`config.mk`:
```
export PLATFORM = ihp-sg13g2
export DESIGN_NAME = nonce_search_ctrl
export DESIGN_NICKNAME = d
export VERILOG_FILES = /design/src/rtl/nonce_search_ctrl.sv
export SDC_FILE = /design/constraint.sdc
export NUM_CORES = 1
export LEC_CHECK = 0
export CAP_MARGIN = 20
export CORE_UTILIZATION = 48
export CTS_BUF_LIST = sg13g2_buf_4 sg13g2_buf_8
export CTS_CLUSTER_DIAMETER = 200
export DETAILED_ROUTE_END_ITERATION = 10
export DONT_BUFFER_PORTS = 1
export GPL_TIMING_DRIVEN = 0
export MAX_ROUTING_LAYER = Metal4
export PLACE_DENSITY = 0.73
export SKIP_CTS_REPAIR_TIMING = 1
export SYNTH_ARGS = -nofsm -noshare
export SYNTH_HDL_FRONTEND = slang
export SYNTH_SLANG_ARGS = --single-unit
```
`constraint.sdc`:
```
create_clock -name clk -period 2.1 [get_ports clk]
set_input_delay 0.525 -clock clk [delete_from_list [all_inputs] [get_ports clk]]
set_output_delay 0.525 -clock clk [all_outputs]
set_load 0.02 [all_outputs]
```
`src/rtl/nonce_search_ctrl.sv`:
```
// Nonce search controller: issues header^nonce message bytes to the Pearson hash
// stage and stops on the first hash below target, on nonce exhaustion, or on a hash timeout.
module nonce_search_ctrl #(
    parameter int NONCE_W = 8,
    parameter int TIMEOUT = 15
) (
    input  logic               clk,
    input  logic               reset,
    input  logic               start,
    input  logic [7:0]         header,
    input  logic [7:0]         target,
    input  logic [NONCE_W-1:0] nonce_base,
    output logic [7:0]         hash_msg,
    output logic               hash_req,
    input  logic [7:0]         hash_in,
    input  logic               hash_done,
    output logic               busy,
    output logic               found,
    output logic               exhausted,
    output logic               timeout_err,
    output logic [NONCE_W-1:0] nonce_out,
    output logic [7:0]         hash_out,
    output logic [NONCE_W:0]   attempts
);
    // state     | meaning
    // S_IDLE    | after reset, waiting for start
    // S_ISSUE   | hash_req pulse, message byte presented
    // S_WAIT    | waiting for hash_done, wait_cnt counts idle cycles
    // S_CHECK   | compare captured hash against target, advance nonce
    // S_FOUND   | hit, results held
    // S_EXHAUST | whole nonce space tried without a hit
    // S_ERROR   | hash stage failed to answer within TIMEOUT cycles
    typedef enum logic [2:0] {
        S_IDLE, S_ISSUE, S_WAIT, S_CHECK, S_FOUND, S_EXHAUST, S_ERROR
    } state_t;

    localparam int WCW = $clog2(TIMEOUT + 1);
    localparam logic [NONCE_W-1:0] NONCE_ONE = 1;
    localparam logic [WCW-1:0] WAIT_LAST = WCW'(TIMEOUT - 1);

    state_t             state;
    logic [7:0]         header_q;
    logic [7:0]         target_q;
    logic [NONCE_W-1:0] base_q;
    logic [NONCE_W-1:0] nonce;
    logic [WCW-1:0]     wait_cnt;
    logic [NONCE_W-1:0] nonce_next;
    logic [NONCE_W-1:0] nonce_last;

    assign nonce_next = nonce + NONCE_ONE;
    assign nonce_last = base_q - NONCE_ONE;

    always_ff @(posedge clk or posedge reset) begin
        if (reset) begin
            state       <= S_IDLE;
            header_q    <= '0;
            target_q    <= '0;
            base_q      <= '0;
            nonce       <= '0;
            wait_cnt    <= '0;
            hash_msg    <= '0;
            hash_req    <= 1'b0;
            busy        <= 1'b0;
            found       <= 1'b0;
            exhausted   <= 1'b0;
            timeout_err <= 1'b0;
            nonce_out   <= '0;
            hash_out    <= '0;
            attempts    <= '0;
        end else begin
            hash_req <= 1'b0;
            case (state)
                S_IDLE, S_FOUND, S_EXHAUST, S_ERROR: begin
                    if (start) begin
                        header_q    <= header;
                        target_q    <= target;
                        base_q      <= nonce_base;
                        nonce       <= nonce_base;
                        hash_msg    <= header ^ nonce_base[7:0];
                        attempts    <= '0;
                        found       <= 1'b0;
                        exhausted   <= 1'b0;
                        timeout_err <= 1'b0;
                        busy        <= 1'b1;
                        hash_req    <= 1'b1;
                        state       <= S_ISSUE;
                    end
                end
                S_ISSUE: begin
                    wait_cnt <= '0;
                    state    <= S_WAIT;
                end
                S_WAIT: begin
                    // a result arriving on the last allowed cycle still wins over the timeout
                    if (hash_done) begin
                        hash_out  <= hash_in;
                        nonce_out <= nonce;
                        state     <= S_CHECK;
                    end else if (wait_cnt == WAIT_LAST) begin
                        timeout_err <= 1'b1;
                        busy        <= 1'b0;
                        state       <= S_ERROR;
                    end else begin
                        wait_cnt <= wait_cnt + WCW'(1);
                    end
                end
                S_CHECK: begin
                    attempts <= attempts + (NONCE_W+1)'(1);
                    if (hash_out < target_q) begin
                        found <= 1'b1;
                        busy  <= 1'b0;
                        state <= S_FOUND;
                    end else if (nonce == nonce_last) begin
                        exhausted <= 1'b1;
                        busy      <= 1'b0;
                        state     <= S_EXHAUST;
                    end else begin
                        nonce    <= nonce_next;
                        hash_msg <= header_q ^ nonce_next[7:0];
                        hash_req <= 1'b1;
                        state    <= S_ISSUE;
                    end
                end
                default: state <= S_IDLE;
            endcase
        end
    end
endmodule

```
# [Word-level counts from Yosys, hierarchy flattened]
# Cells that the tools add are included.
[op_classes] n_reduce_logical=16 n_addsub=4 mux=38 magnitude_cmp=1 eq_ne=18 bitwise=2
[ops] op="2-to-1 mux 8 bit" count=6
[ops] op="case mux 8 bit (2 select lines)" count=2
[ops] op="case mux 9 bit (2 select lines)" count=1
[ops] op="!= test 2 bit (second input constant)" count=8
[ops] op="XOR 8 bit" count=2
[ops] op="2-to-1 mux 3 bit" count=5
[ops] op="2-to-1 mux 1 bit" count=14
[ops] op="case mux 3 bit (4 select lines)" count=1
[ops] op="AND reduction 4 bit" count=3
[ops] op="adder 9 x 1 -> 9 bit (second input constant)" count=1
[ops] op="equality test 3 bit (second input constant)" count=3
[ops] op="2-to-1 mux 9 bit" count=1
[ops] op="adder 8 x 1 -> 8 bit (second input constant)" count=1
[ops] op="equality test 8 bit" count=1
[ops] op="< comparator 8 bit" count=1
[ops] op="2-to-1 mux 4 bit" count=2
[ops] op="case mux 1 bit (2 select lines)" count=4
[ops] op="case mux 4 bit (2 select lines)" count=1
[ops] op="AND reduction 2 bit" count=4
[ops] op="subtractor 8 x 1 -> 8 bit (second input constant)" count=1
[ops] op="equality test 3 x 2 -> 1 bit (second input constant)" count=2
[ops] op="!= test 3 bit (second input constant)" count=2
[ops] op="AND reduction 3 bit" count=2
[ops] op="nonzero test 2 bit" count=3
[ops] op="other kinds (8)" count=8
[totals] in_bits=36 elab_cells=94 reg_bits=77 out_inout_bits=38

# [Logic depth before layout (Yosys ltp)]
[depth] ltp_word=5 ltp_mapped=12 ltp_nobuf=7

# [Worst setup path after synthesis]
# Ideal clock, no wire load.
[synth_path] kind="register -> register" from="reg state[1]" to="reg hash_msg[2]" arrival_time_ns=1.346 required_time_ns=1.978 n_path_buf=5 path_stages_with_launch=12 setup_time_ns=0.122 path_slack_ns=0.632 cell_sequence="dfrbpq_1 > nor2b_1 > buf_2 > and2_1 > buf_2 > o21ai_1 > or4_1 > buf_2 > o21ai_1 > buf_4 > buf_8 > mux2_1"
[synth_between] elab_chain_len=4 elab_cells_between_ends=12
[synth_lines] element="start, declared" line="41" text="state_t state;"
[synth_lines] element="start signal, assigned" line="55" text="state <= S_IDLE;"
[synth_lines] element="start signal, assigned" line="86" text="state <= S_ISSUE;"
[synth_lines] element="start signal, assigned" line="91" text="state <= S_WAIT;"
[synth_lines] element="equality test 3 bit / zero test 3 bit (equally long branches)" line="72" text="case (state)"
[synth_lines] element="OR reduction 4 bit" line="72"
[synth_lines] element="!= test 2 bit (no line) / nonzero test 2 bit (equally long branches)"
[synth_lines] element="AND reduction 4 bit (no line)"
[synth_lines] element="end signal, assigned" line="79" text="hash_msg <= header ^ nonce_base[7:0];"
[synth_lines] element="end signal, assigned" line="119" text="hash_msg <= header_q ^ nonce_next[7:0];"
[synth_lines] element="end, declared" line="13" text="output logic [7:0] hash_msg,"
# Parallel ways exist; a longest one is shown, timed or not.
# A chain may end at the register's enable or synchronous reset.

# [Worst setup path in the final report]
# Ends and elaborated chain as after synthesis.

==> results.tsv <==
stage	metric	value	unit
outcome	status	complete, but fails checks	
outcome	violations	max-fanout violations	
yosys	synth-compound-area-share	11.8	%
drt	wirelength	14200	µm
sta	fin_crit	1990	ps
setup_path	crit_path_start_kind	flop	
pwr	cellLeakagePower	485	nW
sta	finClkSkew	3.89	ps
clock_tree	htreeDepth	4	
placement	place_congestion	0.613	
die	die_w	159	µm
yosys	synthFlopType	dfrbpq_1	
drt	wl_metal4	511	µm
clock_tree	cts_buffer_depth	2	
finish	utilization	53.6	%
yosys	synth_area_per_cell	18.0	µm²
yosys	netlist_area	7360	µm²
flow_run	maxCapViolCount	0	
yosys	synthXorXnorAreaFrac	6.51	%
drt	drt_iter0_drc	220	
clock_tree	cts_tree	done	
clock_tree	clk_latency	330	ps
worst_hold_path	hold_path_class	in -> reg	
clock_tree	clkSinkCount	77	
placement	numPortBuffers	0	
setup_path	rrSetupSlack	110	ps
yosys	yosys_warnings	1	
yosys	muxShareOfSynthArea	10.1	%
setup_path	cpPeakStageDelay	230	ps
setup_path	r2r-start	state[1]$_DFFE_PP0P_	
drt	wire_per_inst	31.0	µm
setup_path	critPathCapture	hash_msg[2]$_DFFE_PP0P_	
setup_path	cp_common_cell	buf_4	
yosys	synth_comb_area_leader	simple AND/OR/NAND/NOR gates	
setup_path	reg2reg_depth	14	
setup_path	worst-path-max-fanout	8	
pwr	power_density	776	nW/µm²
die	dieArea	25200	µm²
die	die_y	159	µm
yosys	yosysSeqAreaShare	51.2	%
setup_path	critPathCaptureType	flop	
sta	relSlewSlack	86.2	%
clock_tree	cts-root-buf	buf_4	
yosys	synthTopCellsByArea	dfrbpq_1 (51%), mux2_1 (10%), o21ai_1 (5.5%), xnor2_1 (4.1%), nand2_1 (3.5%)	
finish	final_cell_area	8000	µm²
setup_path	r2r_end	hash_msg[2]$_DFFE_PP0P_	
drt	viasPerCell	6.78	
global_routing	grt_pass1_wl	22200	µm
finish	area_delta_synth_final	8.60	%
placement	post-place-ws	-226	ps
finish	diodes	0	
placement	place_inst	438	
sta	fmax	503	MHz
global_routing	overflow	0	
drt	vias	3105	
setup_path	arrival	2200	ps
setup_path	crit_path_top_delay_cell	dfrbpq_1	
finish	seq_area	3770	µm²
sta	final_max_slew_viol_count	0	
sta	layout_setup_ws	111	ps
drt	ant_nets	0	
sta	fin_crit_sh	94.7	%
die	core	14900	µm²
placement	dpl_cell_area	7570	µm²
die	initial_core_util	49.3	%
finish	nets	493	
yosys	syn_nets	446	
die	tap_cells	0	
pwr	ir_worst_vdd	0.0123	V
finish	multi_input_area	3200	µm²
finish	final_cell_mix	dfrbpq_1 (77), o21ai_1 (45), buf_1 (43)	
finish	fin_cells	458	
finish	fillers	800	
drt	wl_metal2	7140	µm
die	rows	32	
global_routing	grt_start_max_net_pins	17	
global_routing	track_usage	10.9	%
placement	hpwl	11000	µm
finish	drive_gt1_share	7.42	%
yosys	synth-seq-cells	77	
yosys	synth-simple-area-share	15.0	%
yosys	yosysUniqueCellTypes	29	
clock_tree	path_clk_slew	30	ps
setup_path	startpoint	state[1]$_DFFE_PP0P_	
drt	wl_metal3	6550	µm
yosys	yosysTopAreaCell	dfrbpq_1	
drt	drt_pass1_iterations	4	
sta	hold_violations	0	
sta	drv_fanout	1	
yosys	yosysTopAreaCellShare	51.2	%
global_routing	antenna_found_initial	0	
die	pin_count	74	
global_routing	grt_pass1_vias	3243	
sta	worst_slew_pin_slew	345	ps
setup_path	worstPathRequired	2320	ps
clock_tree	cts_buffers	17	
drt	drc	0	
finish	final_common_cell	dfrbpq_1	
setup_path	cp_cell_sequence	nor2b_1, buf_2, and2_1, buf_2, buf_4, o21ai_1, or4_1, buf_2, o21ai_1, buf_4, buf_4, buf_8, buf_4, mux2_1	
sta	rsz0062_at_grt	no	
yosys	postSynthCellCount	410	
setup_path	crit_type	reg -> reg	
sta	finalSetupViolations	0	
-- per-layer routing --
layer	vias to the layer above	part of all wire, %	global-route usage [%]
Metal1	1569	-	-
Metal2	1446	50	19.5
Metal3	90	46	12.4
Metal4	0	3.6	0.267
Metal5	-	0	-
-- synthesized netlist by cell type, types with 3 or more instances --
cell type / n
nand3_1: 8
dfrbpq_1: 77
buf_8: 3
nand3b_1: 3
a21o_1: 3
nor4_1: 3
a22oi_1: 8
inv_1: 20
xor2_1: 12
nor2_1: 19
buf_2: 6
nand4_1: 4
and2_1: 11
o21ai_1: 45
buf_1: 18
and4_1: 4
a21oi_1: 21
nor2b_1: 14
nand2b_1: 12
nor3_1: 3
mux2_1: 41
a221oi_1: 10
xnor2_1: 21
nand2_1: 36
-- critical path, delay by kind of cell, from the launching register on --
family	cells	cell delay, ps
buf+inv	8	930
simple gates	3	390
flops	1	230
compound gates	2	160
mux	1	160
-- how the worst min path moves through the flow --
stage | from | endpoint | slack, ps | cells past startpoint
after floorplan | wait_cnt[3]$_DFFE_PP0P_ | wait_cnt[3]$_DFFE_PP0P_ | 270 | 1
after global placement | wait_cnt[3]$_DFFE_PP0P_ | wait_cnt[3]$_DFFE_PP0P_ | 290 | 1
after detailed placement | wait_cnt[3]$_DFFE_PP0P_ | wait_cnt[3]$_DFFE_PP0P_ | 290 | 1
after CTS | target[7] | target_q[7]$_DFFE_PP0P_ | 270 | 2
after global routing | nonce_base[0] | base_q[0]$_DFFE_PP0P_ | 260 | 2
final | target[7] | target_q[7]$_DFFE_PP0P_ | 290 | 2
-- logic make-up after synthesis --
group           after synthesis
flops                        77
mux                          41
xor+xnor                     33
buf+inv                      49
simple gates                123
compound gates               87
-- power by group --
part | switching [W] | internal [W] | total (W)
Sequential | 0.000477 | 0.00286 | 0.00334
Clock | 0.000386 | 0.000578 | 0.000964
Combinational | 0.000959 | 0.000940 | 0.00190
Total | 0.00182 | 0.00438 | 0.00621
-- registers in the layout, indices dropped and copies added, names as in the netlist, 8 cells and up --
register,count
attempts,9
base_q,8
hash_msg,8
hash_out,8
header_q,8
nonce,8
nonce_out,8
target_q,8
-- layout make-up --
type                            instances  area share, %
Clock inverter                          3          0.204
Clock buffer                           17           4.90
Inverter                               20           1.36
Sequential cell                        77           47.2
Multi-Input combinational cell        284           40.0
Timing Repair Buffer                   28           2.81
Buffer                                 29           3.56
-- metrics by stage --
stage          setup TNS (ps)  hold WS [ps]  power (W)
4_1_cts                 -1560           270    0.00622
3_3_place_gp           -33410           290    0.00510
2_1_floorplan               0           272    0.00474
5_1_grt                     0           257    0.00656
3_5_place_dp            -1310           291    0.00524
6_report                    0           288    0.00621
Power figures use the tool's default switching activity.
